## src/rtl/axis_gpio_bank_if.sv

```systemverilog
// Command/readback stream pair between the register fabric and the GPIO bank.
//   axis_wdata/axis_wvalid/axis_wready : command word stream (master -> slave)
//   axis_rdata/axis_rvalid/axis_rready : readback word stream (slave -> master)
interface axis_gpio_bank_if;
    logic [31:0] axis_wdata;
    logic        axis_wvalid;
    logic        axis_wready;
    logic [31:0] axis_rdata;
    logic        axis_rvalid;
    logic        axis_rready;

    modport master (
        output axis_wdata, axis_wvalid, axis_rready,
        input  axis_wready, axis_rdata, axis_rvalid
    );

    modport slave (
        input  axis_wdata, axis_wvalid, axis_rready,
        output axis_wready, axis_rdata, axis_rvalid
    );
endinterface

```

## src/rtl/axis_gpio_bank.sv

```systemverilog
// GPIO controller, up to 48 pins seen as four 12-bit banks over a 32-bit
// command/readback stream pair. Per pin: 2-flop synchroniser, tick-based
// debounce filter, output/open-drain/alt0 pad modes, rise/fall edge detect
// with sticky pending bits, and a registered level IRQ.
// Ports:
//   clk, rst            clock, synchronous active-high reset
//   axis                command (wdata/wvalid/wready) and readback (rdata/rvalid/rready)
//   gpi_data            raw asynchronous pad inputs
//   gpo_data/_oe        pad output value / enable (combinational from mode/out/alt0)
//   gpio_altf0_valid    1 where the pin is in ALT0 mode
//   alt0_in             synchronised pad inputs for the alt function
//   alt0_out/_oe        alt function output value / enable
//   irq                 registered OR of all pending bits
module axis_gpio_bank #(
    parameter int unsigned         WIDTH        = 24,
    parameter logic [3*WIDTH-1:0]  DEF_CFG_GPIO = '0,
    parameter logic [WIDTH-1:0]    DEF_GPIO_OUT = '0,
    parameter int unsigned         DEB_DIV      = 1000,
    parameter int unsigned         DEB_LEN      = 3
) (
    input  logic                 clk,
    input  logic                 rst,
    axis_gpio_bank_if.slave      axis,
    input  logic [WIDTH-1:0]     gpi_data,
    output logic [WIDTH-1:0]     gpo_data,
    output logic [WIDTH-1:0]     gpo_data_oe,
    output logic [WIDTH-1:0]     gpio_altf0_valid,
    output logic [WIDTH-1:0]     alt0_in,
    input  logic [WIDTH-1:0]     alt0_out,
    input  logic [WIDTH-1:0]     alt0_out_oe,
    output logic                 irq
);

    localparam int unsigned DIVW = $clog2(DEB_DIV);
    localparam int unsigned CNTW = 4;

    localparam logic [2:0] OP_OUT  = 3'd0;
    localparam logic [2:0] OP_SET  = 3'd1;
    localparam logic [2:0] OP_CLR  = 3'd2;
    localparam logic [2:0] OP_CFG  = 3'd3;
    localparam logic [2:0] OP_REN  = 3'd4;
    localparam logic [2:0] OP_FEN  = 3'd5;
    localparam logic [2:0] OP_ACK  = 3'd6;
    localparam logic [2:0] OP_RSEL = 3'd7;

    localparam logic [2:0] MODE_OUT  = 3'd1;
    localparam logic [2:0] MODE_ALT0 = 3'd2;
    localparam logic [2:0] MODE_DEB  = 3'd3;
    localparam logic [2:0] MODE_OD   = 3'd4;

    // Command field decode
    logic [2:0]  cmd_op;
    logic [1:0]  cmd_bank;
    logic [11:0] cmd_mask;
    logic [11:0] cmd_data;
    logic [7:0]  cmd_pin;
    logic        cmd_vld;

    assign cmd_op   = axis.axis_wdata[31:29];
    assign cmd_bank = axis.axis_wdata[25:24];
    assign cmd_mask = axis.axis_wdata[23:12];
    assign cmd_data = axis.axis_wdata[11:0];
    assign cmd_pin  = axis.axis_wdata[23:16];
    assign cmd_vld  = axis.axis_wvalid;

    logic unused_ok;
    assign unused_ok = ^{axis.axis_rready, axis.axis_wdata[28:26]};

    // Bank-aligned mask/data; bits landing above WIDTH fall off in the cast
    logic [WIDTH-1:0] wr_mask;
    logic [WIDTH-1:0] wr_data;
    logic [WIDTH-1:0] wr_md;

    assign wr_mask = WIDTH'({36'd0, cmd_mask} << (12 * cmd_bank));
    assign wr_data = WIDTH'({36'd0, cmd_data} << (12 * cmd_bank));
    assign wr_md   = wr_mask & wr_data;

    // State
    logic [WIDTH-1:0]   out_q,   out_d;
    logic [3*WIDTH-1:0] mode_q,  mode_d;
    logic [WIDTH-1:0]   ren_q,   ren_d;
    logic [WIDTH-1:0]   fen_q,   fen_d;
    logic [WIDTH-1:0]   pend_q,  pend_d;
    logic [WIDTH-1:0]   sync1_q, sync2_q;
    logic [WIDTH-1:0]   filt_q,  filt_d;
    logic [WIDTH-1:0]   prev_q;
    logic [CNTW-1:0]    cnt_q [WIDTH];
    logic [CNTW-1:0]    cnt_d [WIDTH];
    logic [DIVW-1:0]    presc_q, presc_d;
    logic [1:0]         rd_bank_q, rd_bank_d;
    logic               rd_view_q, rd_view_d;
    logic               irq_q;

    logic               tick;
    logic [WIDTH-1:0]   edge_src;
    logic [WIDTH-1:0]   ack;

    // Debounce prescaler: one-cycle tick every DEB_DIV clocks
    assign tick    = (presc_q == DIVW'(DEB_DIV - 1));
    assign presc_d = tick ? '0 : presc_q + DIVW'(1);

    // Edge source: filtered level for debounced pins, synchronised level otherwise
    always_comb begin
        edge_src = sync2_q;
        for (int i = 0; i < WIDTH; i++) begin
            if (mode_q[3*i +: 3] == MODE_DEB) begin
                edge_src[i] = filt_q[i];
            end
        end
    end

    // Command execution
    always_comb begin
        out_d     = out_q;
        mode_d    = mode_q;
        ren_d     = ren_q;
        fen_d     = fen_q;
        rd_bank_d = rd_bank_q;
        rd_view_d = rd_view_q;
        ack       = '0;
        if (cmd_vld) begin
            case (cmd_op)
                OP_OUT:  out_d = (out_q & ~wr_mask) | wr_md;
                OP_SET:  out_d = out_q | wr_md;
                OP_CLR:  out_d = out_q & ~wr_md;
                OP_CFG: begin
                    for (int i = 0; i < WIDTH; i++) begin
                        if (cmd_pin == 8'(i)) begin
                            mode_d[3*i +: 3] = cmd_data[2:0];
                        end
                    end
                end
                OP_REN:  ren_d = (ren_q & ~wr_mask) | wr_md;
                OP_FEN:  fen_d = (fen_q & ~wr_mask) | wr_md;
                OP_ACK:  ack   = wr_md;
                OP_RSEL: begin
                    rd_bank_d = cmd_bank;
                    rd_view_d = cmd_data[0];
                end
                default: ;
            endcase
        end
    end

    // Sticky pending: a new edge beats a same-cycle ACK
    assign pend_d = (pend_q & ~ack)
                  | (edge_src & ~prev_q & ren_q)
                  | (~edge_src & prev_q & fen_q);

    // Per-pin debounce: DEB_LEN consecutive differing ticks accept the new level
    always_comb begin
        filt_d = filt_q;
        for (int i = 0; i < WIDTH; i++) begin
            cnt_d[i] = cnt_q[i];
            if (tick) begin
                if (sync2_q[i] != filt_q[i]) begin
                    if (cnt_q[i] == CNTW'(DEB_LEN - 1)) begin
                        filt_d[i] = sync2_q[i];
                        cnt_d[i]  = '0;
                    end else begin
                        cnt_d[i] = cnt_q[i] + CNTW'(1);
                    end
                end else begin
                    cnt_d[i] = '0;
                end
            end
        end
    end

    // State registers
    always_ff @(posedge clk) begin
        if (rst) begin
            out_q     <= DEF_GPIO_OUT;
            mode_q    <= DEF_CFG_GPIO;
            ren_q     <= '0;
            fen_q     <= '0;
            pend_q    <= '0;
            sync1_q   <= '0;
            sync2_q   <= '0;
            filt_q    <= '0;
            prev_q    <= '0;
            presc_q   <= '0;
            rd_bank_q <= '0;
            rd_view_q <= 1'b0;
            irq_q     <= 1'b0;
            for (int i = 0; i < WIDTH; i++) begin
                cnt_q[i] <= '0;
            end
        end else begin
            out_q     <= out_d;
            mode_q    <= mode_d;
            ren_q     <= ren_d;
            fen_q     <= fen_d;
            pend_q    <= pend_d;
            sync1_q   <= gpi_data;
            sync2_q   <= sync1_q;
            filt_q    <= filt_d;
            prev_q    <= edge_src;
            presc_q   <= presc_d;
            rd_bank_q <= rd_bank_d;
            rd_view_q <= rd_view_d;
            irq_q     <= |pend_q;
            for (int i = 0; i < WIDTH; i++) begin
                cnt_q[i] <= cnt_d[i];
            end
        end
    end

    // Pad drive per mode; modes 000 and 101..111 are plain inputs
    always_comb begin
        gpo_data         = '0;
        gpo_data_oe      = '0;
        gpio_altf0_valid = '0;
        for (int i = 0; i < WIDTH; i++) begin
            case (mode_q[3*i +: 3])
                MODE_OUT: begin
                    gpo_data[i]    = out_q[i];
                    gpo_data_oe[i] = 1'b1;
                end
                MODE_ALT0: begin
                    gpo_data[i]         = alt0_out[i];
                    gpo_data_oe[i]      = alt0_out_oe[i];
                    gpio_altf0_valid[i] = 1'b1;
                end
                MODE_OD: begin
                    gpo_data_oe[i] = ~out_q[i];
                end
                default: ;
            endcase
        end
    end

    assign alt0_in = sync2_q;
    assign irq     = irq_q;

    // Readback: 48-bit zero-padded views so missing pins read as 0
    function automatic logic [11:0] bank_sel(input logic [47:0] v, input logic [1:0] b);
        logic [11:0] r;
        case (b)
            2'd0:    r = v[11:0];
            2'd1:    r = v[23:12];
            2'd2:    r = v[35:24];
            default: r = v[47:36];
        endcase
        return r;
    endfunction

    logic [47:0] out_w, edge_w, en_w, pend_w;
    assign out_w  = 48'(out_q);
    assign edge_w = 48'(edge_src);
    assign en_w   = 48'(ren_q | fen_q);
    assign pend_w = 48'(pend_q);

    assign axis.axis_rdata = {irq_q, 3'b000, rd_bank_q, 2'b00,
                              rd_view_q ? bank_sel(en_w, rd_bank_q)   : bank_sel(out_w, rd_bank_q),
                              rd_view_q ? bank_sel(pend_w, rd_bank_q) : bank_sel(edge_w, rd_bank_q)};
    assign axis.axis_wready = 1'b1;
    assign axis.axis_rvalid = 1'b1;

endmodule
```

## src/flat_wrapper.sv

```systemverilog
// flat-port wrapper written by rule: the top's interface ports become plain ports
module axis_gpio_bank_flat 
#(
    parameter int unsigned         WIDTH        = 24,
    parameter logic [3*WIDTH-1:0]  DEF_CFG_GPIO = '0,
    parameter logic [WIDTH-1:0]    DEF_GPIO_OUT = '0,
    parameter int unsigned         DEB_DIV      = 1000,
    parameter int unsigned         DEB_LEN      = 3
)
  (clk, rst, gpi_data, gpo_data, gpo_data_oe, gpio_altf0_valid, alt0_in, alt0_out, alt0_out_oe, irq, axis_axis_wdata, axis_axis_wvalid, axis_axis_rready, axis_axis_wready, axis_axis_rdata, axis_axis_rvalid);
  axis_gpio_bank_if axis_i ();
  input  logic clk;
  input  logic rst;
  input  logic [WIDTH-1:0] gpi_data;
  output logic [WIDTH-1:0] gpo_data;
  output logic [WIDTH-1:0] gpo_data_oe;
  output logic [WIDTH-1:0] gpio_altf0_valid;
  output logic [WIDTH-1:0] alt0_in;
  input  logic [WIDTH-1:0] alt0_out;
  input  logic [WIDTH-1:0] alt0_out_oe;
  output logic irq;
  input wire logic [$bits(axis_i.axis_wdata)-1:0] axis_axis_wdata;
  input wire logic [$bits(axis_i.axis_wvalid)-1:0] axis_axis_wvalid;
  input wire logic [$bits(axis_i.axis_rready)-1:0] axis_axis_rready;
  output wire logic [$bits(axis_i.axis_wready)-1:0] axis_axis_wready;
  output wire logic [$bits(axis_i.axis_rdata)-1:0] axis_axis_rdata;
  output wire logic [$bits(axis_i.axis_rvalid)-1:0] axis_axis_rvalid;
  assign axis_i.axis_wdata = axis_axis_wdata;
  assign axis_i.axis_wvalid = axis_axis_wvalid;
  assign axis_i.axis_rready = axis_axis_rready;
  assign axis_axis_wready = axis_i.axis_wready;
  assign axis_axis_rdata = axis_i.axis_rdata;
  assign axis_axis_rvalid = axis_i.axis_rvalid;
  axis_gpio_bank #(.WIDTH(WIDTH), .DEF_CFG_GPIO(DEF_CFG_GPIO), .DEF_GPIO_OUT(DEF_GPIO_OUT), .DEB_DIV(DEB_DIV), .DEB_LEN(DEB_LEN)) u_core (.clk(clk), .rst(rst), .axis(axis_i), .gpi_data(gpi_data), .gpo_data(gpo_data), .gpo_data_oe(gpo_data_oe), .gpio_altf0_valid(gpio_altf0_valid), .alt0_in(alt0_in), .alt0_out(alt0_out), .alt0_out_oe(alt0_out_oe), .irq(irq));
endmodule
```

## config.mk

```make
export PLATFORM = asap7
export DESIGN_NAME = axis_gpio_bank_flat
export DESIGN_NICKNAME = d
export VERILOG_FILES = /design/src/rtl/axis_gpio_bank_if.sv /design/src/rtl/axis_gpio_bank.sv /design/src/flat_wrapper.sv
export SDC_FILE = /design/constraint.sdc
export NUM_CORES = 1
export LEC_CHECK = 0
export BUFFER_PORTS_ARGS = -buffer_cell BUFx4_ASAP7_75t_R
export CORE_ASPECT_RATIO = 0.9
export CORE_MARGIN = 2
export CORE_UTILIZATION = 33
export CORNER = TC
export CTS_CLUSTER_SIZE = 25
export DETAILED_ROUTE_END_ITERATION = 12
export GPL_TIMING_DRIVEN = 1
export PLACE_DENSITY_LB_ADDON = 0.08
export SYNTH_ARGS = -nofsm -noshare
export SYNTH_HDL_FRONTEND = slang
export SYNTH_SLANG_ARGS = --single-unit
```

## constraint.sdc

```tcl
# times in ps, capacitances in fF
create_clock -name clk -period 390 [get_ports clk]
set_input_delay 58.5 -clock clk [delete_from_list [all_inputs] [get_ports clk]]
set_output_delay 58.5 -clock clk [all_outputs]
set_load 1 [all_outputs]
```

==> impl_metrics.env, run 1 <==
export IMPL_wire_per_inst_um=3.55
export IMPL_p_per_area_nw_per_um2=6360
export IMPL_setup_viol=0
export IMPL_ant_nets=0
export IMPL_grt_overflow=0
export IMPL_async_reset_ff_share_pct=0
export IMPL_synth_flop_cell="DFFHQNx1"
export IMPL_worst_endpoint_arrival_ps=326
export IMPL_grt_pass1_wl_mm=14.9
export IMPL_clkLatencyLatePin_ps=98
export IMPL_totalWireLength_mm=10.9
export IMPL_vdd_drop_max_uv=3830
export IMPL_place_congestion=0.592
export IMPL_p_leak_uw=0.376
export IMPL_syn_cell_area_um2=314
export IMPL_slew_violations=0
export IMPL_fmax_mhz=2600
export IMPL_final_area_um2=366
export IMPL_drive_gt1_share_pct=34.8
export IMPL_wl_m3_mm=4.73
export IMPL_endpoint_kind="output port"
export IMPL_power_total_uw=2330
export IMPL_grt_max_degree=119
export IMPL_finalNetCount=2890
export IMPL_cts_buffers=23
export IMPL_period_share_pct=98.6
export IMPL_fp_dieH_um=33.3
export IMPL_pin_count=239
export IMPL_port_buffers=227
export IMPL_drc=0
export IMPL_wl_m2_mm=4.69
export IMPL_cp_required_ps=332
export IMPL_grt_setup_unrepaired="yes"
export IMPL_min_period_ps=385
export IMPL_clock_sinks=374
export IMPL_ys_types=37
export IMPL_startpoint_type="register"
export IMPL_final_cell_mix="DFFHQNx1, INVx1, AND3x1, OR3x1, BUFx4"
export IMPL_tritoncts="built"
export IMPL_run_status="finished, final reports clean"
export IMPL_crit_fanout=5
export IMPL_grt_pass1_vias=22100
export IMPL_root_buffer="BUFx8"
export IMPL_yosysSeqAreaShare_pct=34.7
export IMPL_slew_headroom_pct=19.7
export IMPL_path_clk_slew_ps=18
export IMPL_syn_to_final_growth_pct=16.5
export IMPL_ctsLongestPathBuffers=3
export IMPL_wl_m4_mm=1.05
export IMPL_synth_seq_cells=374
export IMPL_core_area_um2=938
export IMPL_num_vias=25800
export IMPL_syn_inst=2476
export IMPL_dpl_hpwl_mm=8.07
export IMPL_dpl_instance_area_um2=337
export IMPL_antenna_cells=0
export IMPL_drt_iter0_drc=669
export IMPL_worstMarginPinSlew_ps=257
export IMPL_die_x_um=36.5
export IMPL_viasPerCell=8.41
export IMPL_final_common_cell="DFFHQNx1"
export IMPL_dr_pass1_iters=4
export IMPL_initial_core_util_pct=33.5
export IMPL_num_rows=107
export IMPL_worstSetupPathType="reg2out"
export IMPL_drv_cap=0
export IMPL_ys_warn_count=1
export IMPL_grt_total_usage_pct=10.1
export IMPL_final_util_pct=39.0
export IMPL_setup_tns_ps=0
export IMPL_hold_class="in2reg"
export IMPL_report_final_hold_viol_count=0
export IMPL_finalClockSkew_ps=10.3
export IMPL_die_area_um2=1220
export IMPL_avgSynthCellArea_um2=0.127
export IMPL_htree_levels=1
-- stage by stage --
step                cells  hold WS (ps)  setup WS (ps)
floorplan            2481          48.9           95.0
global placement     2846          49.1           50.4
detailed placement   2846          49.4           47.1
CTS                  3031        0.0166          -2.60
global route         3066         0.179          -8.15
finish               3066          5.85           5.36
-- worst max-delay path: stages (launching register included) --
cell      delay (ps)
DFFHQNx1          69
BUFx3             29
OR3x2             44
AOI21x1           20
AO221x1           42
BUFx4f            22
-- synthesized netlist by cell type (2+ instances only) --
library cell,instances,area share (%)
DFFHQNx1,374,35
INVx1,301,4.2
AND3x1,272,7.6
OR3x1,223,6.2
BUFx2,163,3.8
AND2x2,134,3.7
OAI21x1,123,4.6
AOI21x1,83,3.1
OA21x2,81,2.6
NAND2x1,75,2.1
AOI221x1,73,4.7
AO21x1,66,1.8
AND4x1,61,2.0
OA211x2,58,2.2
OR4x1,47,1.5
AOI211x1,46,2.6
NOR2x1,43,1.2
OR2x2,33,0.92
OR5x1,33,1.2
AO211x2,28,2.1
XOR2x2,26,1.3
XNOR2x2,23,1.2
AO32x1,20,0.74
OAI22x1,20,0.93
AO221x1,13,0.60
AO33x2,12,0.56
OA22x2,12,0.56
BUFx3,11,0.31
AND5x1,7,0.26
BUFx6f,6,0.28
AO31x2,2,0.15
NOR3x1,2,0.10
-- cells by family (layout without fill, tap and decap cells) --
| group | count (synthesis) | in the layout | share of synthesized area [%] |
|---|---|---|---|
| other cells | 2 | 7 | 0.0278 |
| simple gates | 931 | 933 | 26.9 |
| flops | 374 | 374 | 34.7 |
| compound gates | 638 | 638 | 27.3 |
| buf+inv | 482 | 797 | 8.64 |
| xor+xnor | 49 | 49 | 2.50 |
-- flip-flops by register name, summed over array words and instances, names as in the netlist --
name	count
u_core.alt0_in	24
u_core.cnt_q	96
u_core.fen_q	24
u_core.filt_q	24
u_core.irq	1
u_core.mode_q	72
u_core.out_q	24
u_core.pend_q	24
u_core.presc_q	10
u_core.prev_q	24
u_core.rd_bank_q	2
u_core.rd_view_q	1
u_core.ren_q	24
u_core.sync1_q	24
-- power by group --
part	internal [uW]	leakage [uW]	total (uW)	switching [uW]
clock network	491	0.0148	941	449
registers	1150	0.0837	1160	16.2
logic	99.9	0.277	224	124
-- per-layer routing --
metal  share of wire (%)  GRT usage (%)  vias up
M7                     0              0        -
M6                  0.29          0.258        0
M5                   3.4           2.00        8
M4                   9.6           3.27      247
M3                    44           18.6     1635
M2                    43           25.4    14400
M1                     -              -     9453
-- timing repair --
action	CTS	global route
gates resized for setup	78	58
hold endpoints to repair	54	0
setup buffers	87	34
cloned	3	2
endpoints found under the setup margin	24	22
pin swaps	12	16
hold buffers	54	0
-- final timing paths --
| check | startpoint | end | slack (ps) | depth (start not counted) |
|---|---|---|---|---|
| worst max-delay path | u_core.mode_q[1]$_SDFFE_PP0P_ | axis_axis_rdata[0] | 5 | 5 |
| worst min-delay path | gpi_data[6] | u_core.sync1_q[6]$_SDFF_PP0_ | 6 | 3 |
| worst max register to register | u_core.presc_q[7]$_SDFF_PP0_ | u_core.cnt_q[1][6]$_SDFFE_PP0P_ | 31 | 5 |
| worst min register to register | u_core.sync1_q[4]$_SDFF_PP0_ | u_core.alt0_in[4]$_SDFF_PP0_ | 41 | 1 |
-- area by class of cell --
cell class / instances / area, um2
clock buffer: 33 / 8.91
clock inverter: 8 / 1.20
fill: 4628 / 572
inverter: 301 / 13.5
multi-input combinational: 1620 / 179
sequential: 374 / 109
tap: 268 / 7.81
tie: 7 / 0.306
timing repair buffer: 455 / 45.4
Note: power is estimated with default switching activity, not from simulation.
==> run 2, diff against run 1 <==
--- a/config.mk
+++ b/config.mk
@@ -14,6 +14,7 @@
 export DETAILED_ROUTE_END_ITERATION = 12
 export GPL_TIMING_DRIVEN = 1
 export PLACE_DENSITY_LB_ADDON = 0.08
+export RECOVER_POWER = 100
 export SYNTH_ARGS = -nofsm -noshare
 export SYNTH_HDL_FRONTEND = slang
 export SYNTH_SLANG_ARGS = --single-unit
==> run 2 against run 1 <==
The run now ends with slew limit unresolved. Worst setup slack worse by 1.3 ps. Largest power group unchanged. Sequential power about the same. First-iteration DRC count up 2.2%. Critical path type unchanged. Count of clock-buffer cells in the layout unchanged. Worst hold slack worse by 0.33 ps. Routed wire length about the same. Power down 0.14%. Register-to-register slack worse by 16 ps. Non-clock buffer count unchanged. Fmax down 0.34%. Critical path depth unchanged.
==> impl_metrics.env, run 2 (synthesis gave the netlist of run 1 again) <==
export IMPL_place_congestion=0.592
export IMPL_drc=0
export IMPL_hold_end="u_core.sync1_q[6]$_SDFF_PP0_"
export IMPL_syn_to_final_growth_pct=16.1
export IMPL_worstMarginPinSlew_ps=332
export IMPL_worst_endpoint_arrival_ps=327
export IMPL_p_per_area_nw_per_um2=6370
export IMPL_finalClockSkew_ps=10.7
export IMPL_antenna_cells=0
export IMPL_crit_fanout=5
export IMPL_r2r_end="u_core.cnt_q[0][10]$_SDFFE_PP0P_"
export IMPL_slew_headroom_pct=-3.66
export IMPL_reg_top3="u_core.cnt_q: 96 flops, u_core.mode_q: 72 flops"
export IMPL_slew_violations=16
export IMPL_die_x_um=36.5
export IMPL_startpoint_type="register"
export IMPL_htree_levels=1
export IMPL_clkLatencyLatePin_ps=98
export IMPL_report_final_hold_viol_count=0
export IMPL_ant_nets=0
export IMPL_slowest_stage="DFFHQNx1"
export IMPL_final_common_cell="DFFHQNx1"
export IMPL_setup_tns_ps=0
export IMPL_cp_required_ps=332
export IMPL_path_cells="BUFx3 > OR3x2 > AOI21x1 > AO221x1 > BUFx4f"
export IMPL_pin_count=239
export IMPL_grt_overflow=0
export IMPL_min_period_ps=386
export IMPL_power_total_uw=2320
export IMPL_grt_max_degree=119
export IMPL_port_buffers=227
export IMPL_finalNetCount=2890
export IMPL_tritoncts="built"
export IMPL_core_area_um2=938
export IMPL_grt_setup_unrepaired="yes"
export IMPL_cts_buffers=23
export IMPL_largest_register_ffs=96
export IMPL_run_status="complete, but fails checks"
export IMPL_largest_register="u_core.cnt_q"
export IMPL_totalWireLength_mm=10.9
export IMPL_dpl_hpwl_mm=8.07
export IMPL_wire_per_inst_um=3.55
export IMPL_drive_gt1_share_pct=34.7
export IMPL_drt_iter0_drc=684
export IMPL_r2r_slack_ps=15
export IMPL_hold_depth=3
export IMPL_dpl_instance_area_um2=337
export IMPL_clock_sinks=374
export IMPL_min_from="gpi_data[6]"
export IMPL_slowest_delay_ps=69
export IMPL_holdWs_ps=5.52
export IMPL_grt_pass1_wl_mm=14.9
export IMPL_final_cell_mix="DFFHQNx1, INVx1, AND3x1, OR3x1, BUFx4"
export IMPL_grt_total_usage_pct=10.1
export IMPL_root_buffer="BUFx8"
export IMPL_hold_class="in2reg"
export IMPL_path_clk_slew_ps=19
export IMPL_fmax_mhz=2590
export IMPL_vdd_drop_max_uv=3840
export IMPL_r2r_start="u_core.presc_q[7]$_SDFF_PP0_"
export IMPL_die_area_um2=1220
export IMPL_violations="slew limit"
export IMPL_ctsLongestPathBuffers=3
export IMPL_num_rows=107
export IMPL_final_area_um2=365
export IMPL_grt_pass1_vias=22100
export IMPL_dr_pass1_iters=5
export IMPL_p_leak_uw=0.371
export IMPL_viasPerCell=8.40
export IMPL_drv_cap=0
export IMPL_endpoint_kind="output port"
export IMPL_fp_dieH_um=33.3
export IMPL_worstSetupPathType="reg2out"
export IMPL_reg2regPathDepth=5
export IMPL_period_share_pct=99.0
export IMPL_initial_core_util_pct=33.5
export IMPL_setup_viol=0
export IMPL_num_vias=25700
[run 2: changes by cell type in the layout (fill, tap and decap cells not counted)]
cell,previous run,this run
BUFx2,55,104
BUFx3,138,97
BUFx6f,28,21
BUFx8,4,3
DFFHQNx1,346,348
DFFHQNx2,28,26
INVx1,290,292
INVx2,8,7
INVx4,1,0
[run 2: area by class of cell]
class	count	area [um2]
tie	7	0.306
fill	4644	573
timing repair buffer	455	44.2
tap	268	7.81
multi-input combinational	1620	179
clock buffer	33	8.91
clock inverter	8	1.20
inverter	301	13.4
sequential	374	109
[run 2: worst max-delay path by stage]
stage	from	endpoint	slack [ps]	cells after the start
finish	u_core.mode_q[1]$_SDFFE_PP0P_	axis_axis_rdata[0]	4	5
floorplan	u_core.presc_q[1]$_SDFF_PP0_	u_core.cnt_q[0][11]$_SDFFE_PP0P_	95	7
global route	u_core.mode_q[1]$_SDFFE_PP0P_	axis_axis_rdata[0]	-8	5
CTS	u_core.mode_q[49]$_SDFFE_PP0P_	axis_axis_rdata[4]	-3	5
detailed placement	u_core.presc_q[2]$_SDFF_PP0_	u_core.cnt_q[1][6]$_SDFFE_PP0P_	47	5
global placement	u_core.presc_q[2]$_SDFF_PP0_	u_core.cnt_q[0][6]$_SDFFE_PP0P_	50	5
[run 2: stage by stage]
step | setup slack [ps] | std cells | utilization (%)
after CTS | -2.60 | 3031 | 38.5
after floorplan | 95.0 | 2481 | -
final | 4.06 | 3066 | 38.9
after detailed placement | 47.1 | 2846 | 35.9
after global routing | -8.15 | 3066 | 38.9
after global placement | 50.4 | 2846 | 35.9
[run 2: worst max-delay path: cells and delay by family (launching register included)]
kind | cells | cell delay (ps)
AO/OA/AOI/OAI | 2 | 62
buffers and inverters | 2 | 51
flip-flops | 1 | 69
AND/OR/NAND/NOR | 1 | 44
[run 2: where the power goes]
part | total (uW) | leakage, uW | internal (uW) | switching, uW
registers | 1160 | 0.0836 | 1150 | 16.2
clock network | 939 | 0.0148 | 491 | 448
logic | 223 | 0.273 | 98.6 | 124
total | 2320 | 0.371 | 1740 | 588
[run 2: repair_timing]
item,4_1_cts,5_1_grt
endpoints found under the setup margin,24,22
setup buffers,87,34
hold buffers,54,0
endpoints found under the hold margin,54,0
cloned,3,2
pin swaps,12,16
gates resized for setup,78,58
[run 2: layer usage]
layer | track usage (%) | routed length (um)
M2 | 25.4 | 4700
M3 | 18.6 | 4750
M4 | 3.27 | 1030
M5 | 2.00 | 364
M6 | 0.258 | 36
M7 | 0 | 0
==> run 3, diff against run 2 <==
--- a/config.mk
+++ b/config.mk
@@ -8,11 +8,12 @@
 export BUFFER_PORTS_ARGS = -buffer_cell BUFx4_ASAP7_75t_R
 export CORE_ASPECT_RATIO = 0.9
 export CORE_MARGIN = 2
-export CORE_UTILIZATION = 33
+export CORE_UTILIZATION = 55
 export CORNER = TC
 export CTS_CLUSTER_SIZE = 25
 export DETAILED_ROUTE_END_ITERATION = 12
 export GPL_TIMING_DRIVEN = 1
+export HOLD_SLACK_MARGIN = 6.0
 export PLACE_DENSITY_LB_ADDON = 0.08
 export RECOVER_POWER = 100
 export SYNTH_ARGS = -nofsm -noshare
==> run 3 against run 2 <==
Sequential share of layout area grew 0.94 points. Non-clock buffer count fell by 57. Routed wire length down 16%. Global-route usage grew 3.2 points. Cell count is 4.1% lower. Clock skew rose by 0.21 ps. Core utilization up 24 points. Combinational power decreased by 8%. The flow finishes with violations (slew limit, setup timing). Critical endpoint is now u_core.cnt_q[5][14]$_SDFFE_PP0P_. Via count down 2.1%. Fmax down 7.5%. Die area is 36% lower. Cell area is 3.2% lower.
==> impl_metrics.env, run 3 (synthesis gave the netlist of run 1 again) <==
export IMPL_p_per_area_nw_per_um2=6280
export IMPL_fill_cells=2884
export IMPL_p_leak_uw=0.350
export IMPL_worst_endpoint_arrival_ps=502
export IMPL_setup_viol=20
export IMPL_pin_count=239
export IMPL_port_buffers=227
export IMPL_syn_to_final_growth_pct=12.4
export IMPL_run_status="complete, but fails checks"
export IMPL_grt_max_degree=136
export IMPL_tritoncts="built"
export IMPL_viasPerCell=8.57
export IMPL_clkLatencyLatePin_ps=95
export IMPL_ctsLongestPathBuffers=3
export IMPL_initial_core_util_pct=55.8
export IMPL_wire_per_inst_um=3.10
export IMPL_grt_pass1_wl_mm=13.0
export IMPL_drive_gt1_share_pct=32.1
export IMPL_dpl_instance_area_um2=334
export IMPL_reg_top3="u_core.cnt_q: 96 flops, u_core.mode_q: 72 flops"
export IMPL_largest_register_ffs=96
export IMPL_worstMarginPinSlew_ps=366
export IMPL_period_share_pct=107
export IMPL_holdWs_ps=11.1
export IMPL_grt_overflow=0
export IMPL_cts_buffers=21
export IMPL_totalWireLength_mm=9.13
export IMPL_num_rows=83
export IMPL_min_from="axis_axis_wdata[17]"
export IMPL_startpoint_type="primary input"
export IMPL_violations="slew limit, setup timing"
export IMPL_finalClockSkew_ps=10.9
export IMPL_fin_ws_ps=-27.3
export IMPL_die_x_um=29.2
export IMPL_min_period_ps=417
export IMPL_grt_total_usage_pct=13.3
export IMPL_setup_tns_ps=-154
export IMPL_drv_cap=0
export IMPL_fp_dieH_um=26.7
export IMPL_hold_end="u_core.out_q[17]$_SDFFE_PP0P_"
export IMPL_drc=0
export IMPL_seq_area_um2=109
export IMPL_antenna_cells=0
export IMPL_r2r_slack_ps=4
export IMPL_slew_headroom_pct=-14.5
export IMPL_path_clk_slew_ps=17
export IMPL_core_area_um2=563
export IMPL_slew_violations=132
export IMPL_num_vias=25200
export IMPL_drt_iter0_drc=638
export IMPL_final_cell_mix="DFFHQNx1, INVx1, AND3x1, BUFx4, OR3x1"
export IMPL_htree_levels=1
export IMPL_clock_sinks=374
export IMPL_final_common_cell="DFFHQNx1"
export IMPL_place_congestion=0.646
export IMPL_r2r_start="u_core.presc_q[1]$_SDFF_PP0_"
export IMPL_die_area_um2=779
export IMPL_worstSetupPathType="in2reg"
export IMPL_grt_pass1_vias=21900
export IMPL_reg2regPathDepth=6
export IMPL_finalNetCount=2829
export IMPL_wl_m3_mm=4.10
export IMPL_multi_input_area_um2=178
export IMPL_final_area_um2=353
export IMPL_wl_m4_mm=1.40
export IMPL_vdd_drop_max_uv=3670
export IMPL_endpoint_kind="register"
export IMPL_root_buffer="BUFx8"
export IMPL_largest_register="u_core.cnt_q"
export IMPL_wl_m2_mm=3.30
export IMPL_final_util_pct=62.7
export IMPL_report_final_hold_viol_count=0
export IMPL_hold_class="in2reg"
export IMPL_cp_required_ps=475
export IMPL_dpl_hpwl_mm=6.81
export IMPL_r2r_end="u_core.cnt_q[5][6]$_SDFFE_PP0P_"
export IMPL_ant_nets=0
export IMPL_dr_pass1_iters=6
export IMPL_crit_fanout=135
export IMPL_fmax_mhz=2400
export IMPL_hold_depth=3
-- run 3: changes by cell type in the layout (fill, tap and decap cells not counted), moves of 10 or more --
cell,previous run,this run
BUFx4f,25,6
DFFHQNx1,348,358
BUFx6f,21,6
BUFx4,205,223
DFFHQNx2,26,16
BUFx2,104,91
BUFx3,97,73
-- run 3: layout make-up --
type	instances	share of cell area [%]
timing repair buffer	398	10.6
multi-input combinational	1618	50.5
tap	208	1.72
sequential	374	31.0
clock buffer	30	2.30
tie	7	0.0867
inverter	301	3.75
clock inverter	4	0.103
-- run 3: how the worst max path moves through the flow --
stage	start	end	slack, ps
detailed placement	u_core.presc_q[1]$_SDFF_PP0_	u_core.cnt_q[0][2]$_SDFFE_PP0P_	50
global route	u_core.mode_q[43]$_SDFFE_PP0P_	axis_axis_rdata[2]	-2
finish	rst	u_core.cnt_q[5][14]$_SDFFE_PP0P_	-27
global placement	u_core.presc_q[1]$_SDFF_PP0_	u_core.cnt_q[0][2]$_SDFFE_PP0P_	53
floorplan	u_core.presc_q[1]$_SDFF_PP0_	u_core.cnt_q[0][11]$_SDFFE_PP0P_	95
CTS	u_core.mode_q[13]$_SDFFE_PP0P_	axis_axis_rdata[4]	0.3
-- run 3: timing repair --
action	in CTS	in global routing
hold buffers	61	1
pin swaps	1	1
hold endpoints to repair	47	1
cloned	0	0
endpoints found under the setup margin	24	23
setup buffers	41	31
gates resized for setup	18	24
-- run 3: stage by stage --
stage | total power, uW | std cells | setup WS (ps)
floorplan | 1340 | 2481 | 95.0
global placement | 1390 | 2772 | 53.4
detailed placement | 1400 | 2772 | 49.5
CTS | 2220 | 2908 | 0.258
global route | 2250 | 2940 | -2.09
finish | 2220 | 2940 | -27.3
-- run 3: critical path, stage by stage --
cell and delay, ps:
BUFx2 13, BUFx2 104, INVx1 54, BUFx10 47
OA31x2 89, OA211x2 41
-- run 3: where the power goes --
part / total (uW) / internal, uW / switching [uW] / leakage [uW]
Clock: 848 / 441 / 407 / 0.0130
Combinational: 206 / 90.6 / 116 / 0.254
Sequential: 1160 / 1150 / 15.6 / 0.0831
-- run 3: metal layers --
| metal | part of all wire, % | GRT usage [%] | up-vias |
|---|---|---|---|
| M1 | - | - | 9323 |
| M2 | 36 | 31.1 | 13600 |
| M3 | 45 | 25.4 | 2038 |
| M4 | 15 | 5.95 | 262 |
| M5 | 3.6 | 2.68 | 4 |
| M6 | 0 | 0 | 0 |
| M7 | 0 | 0 | - |
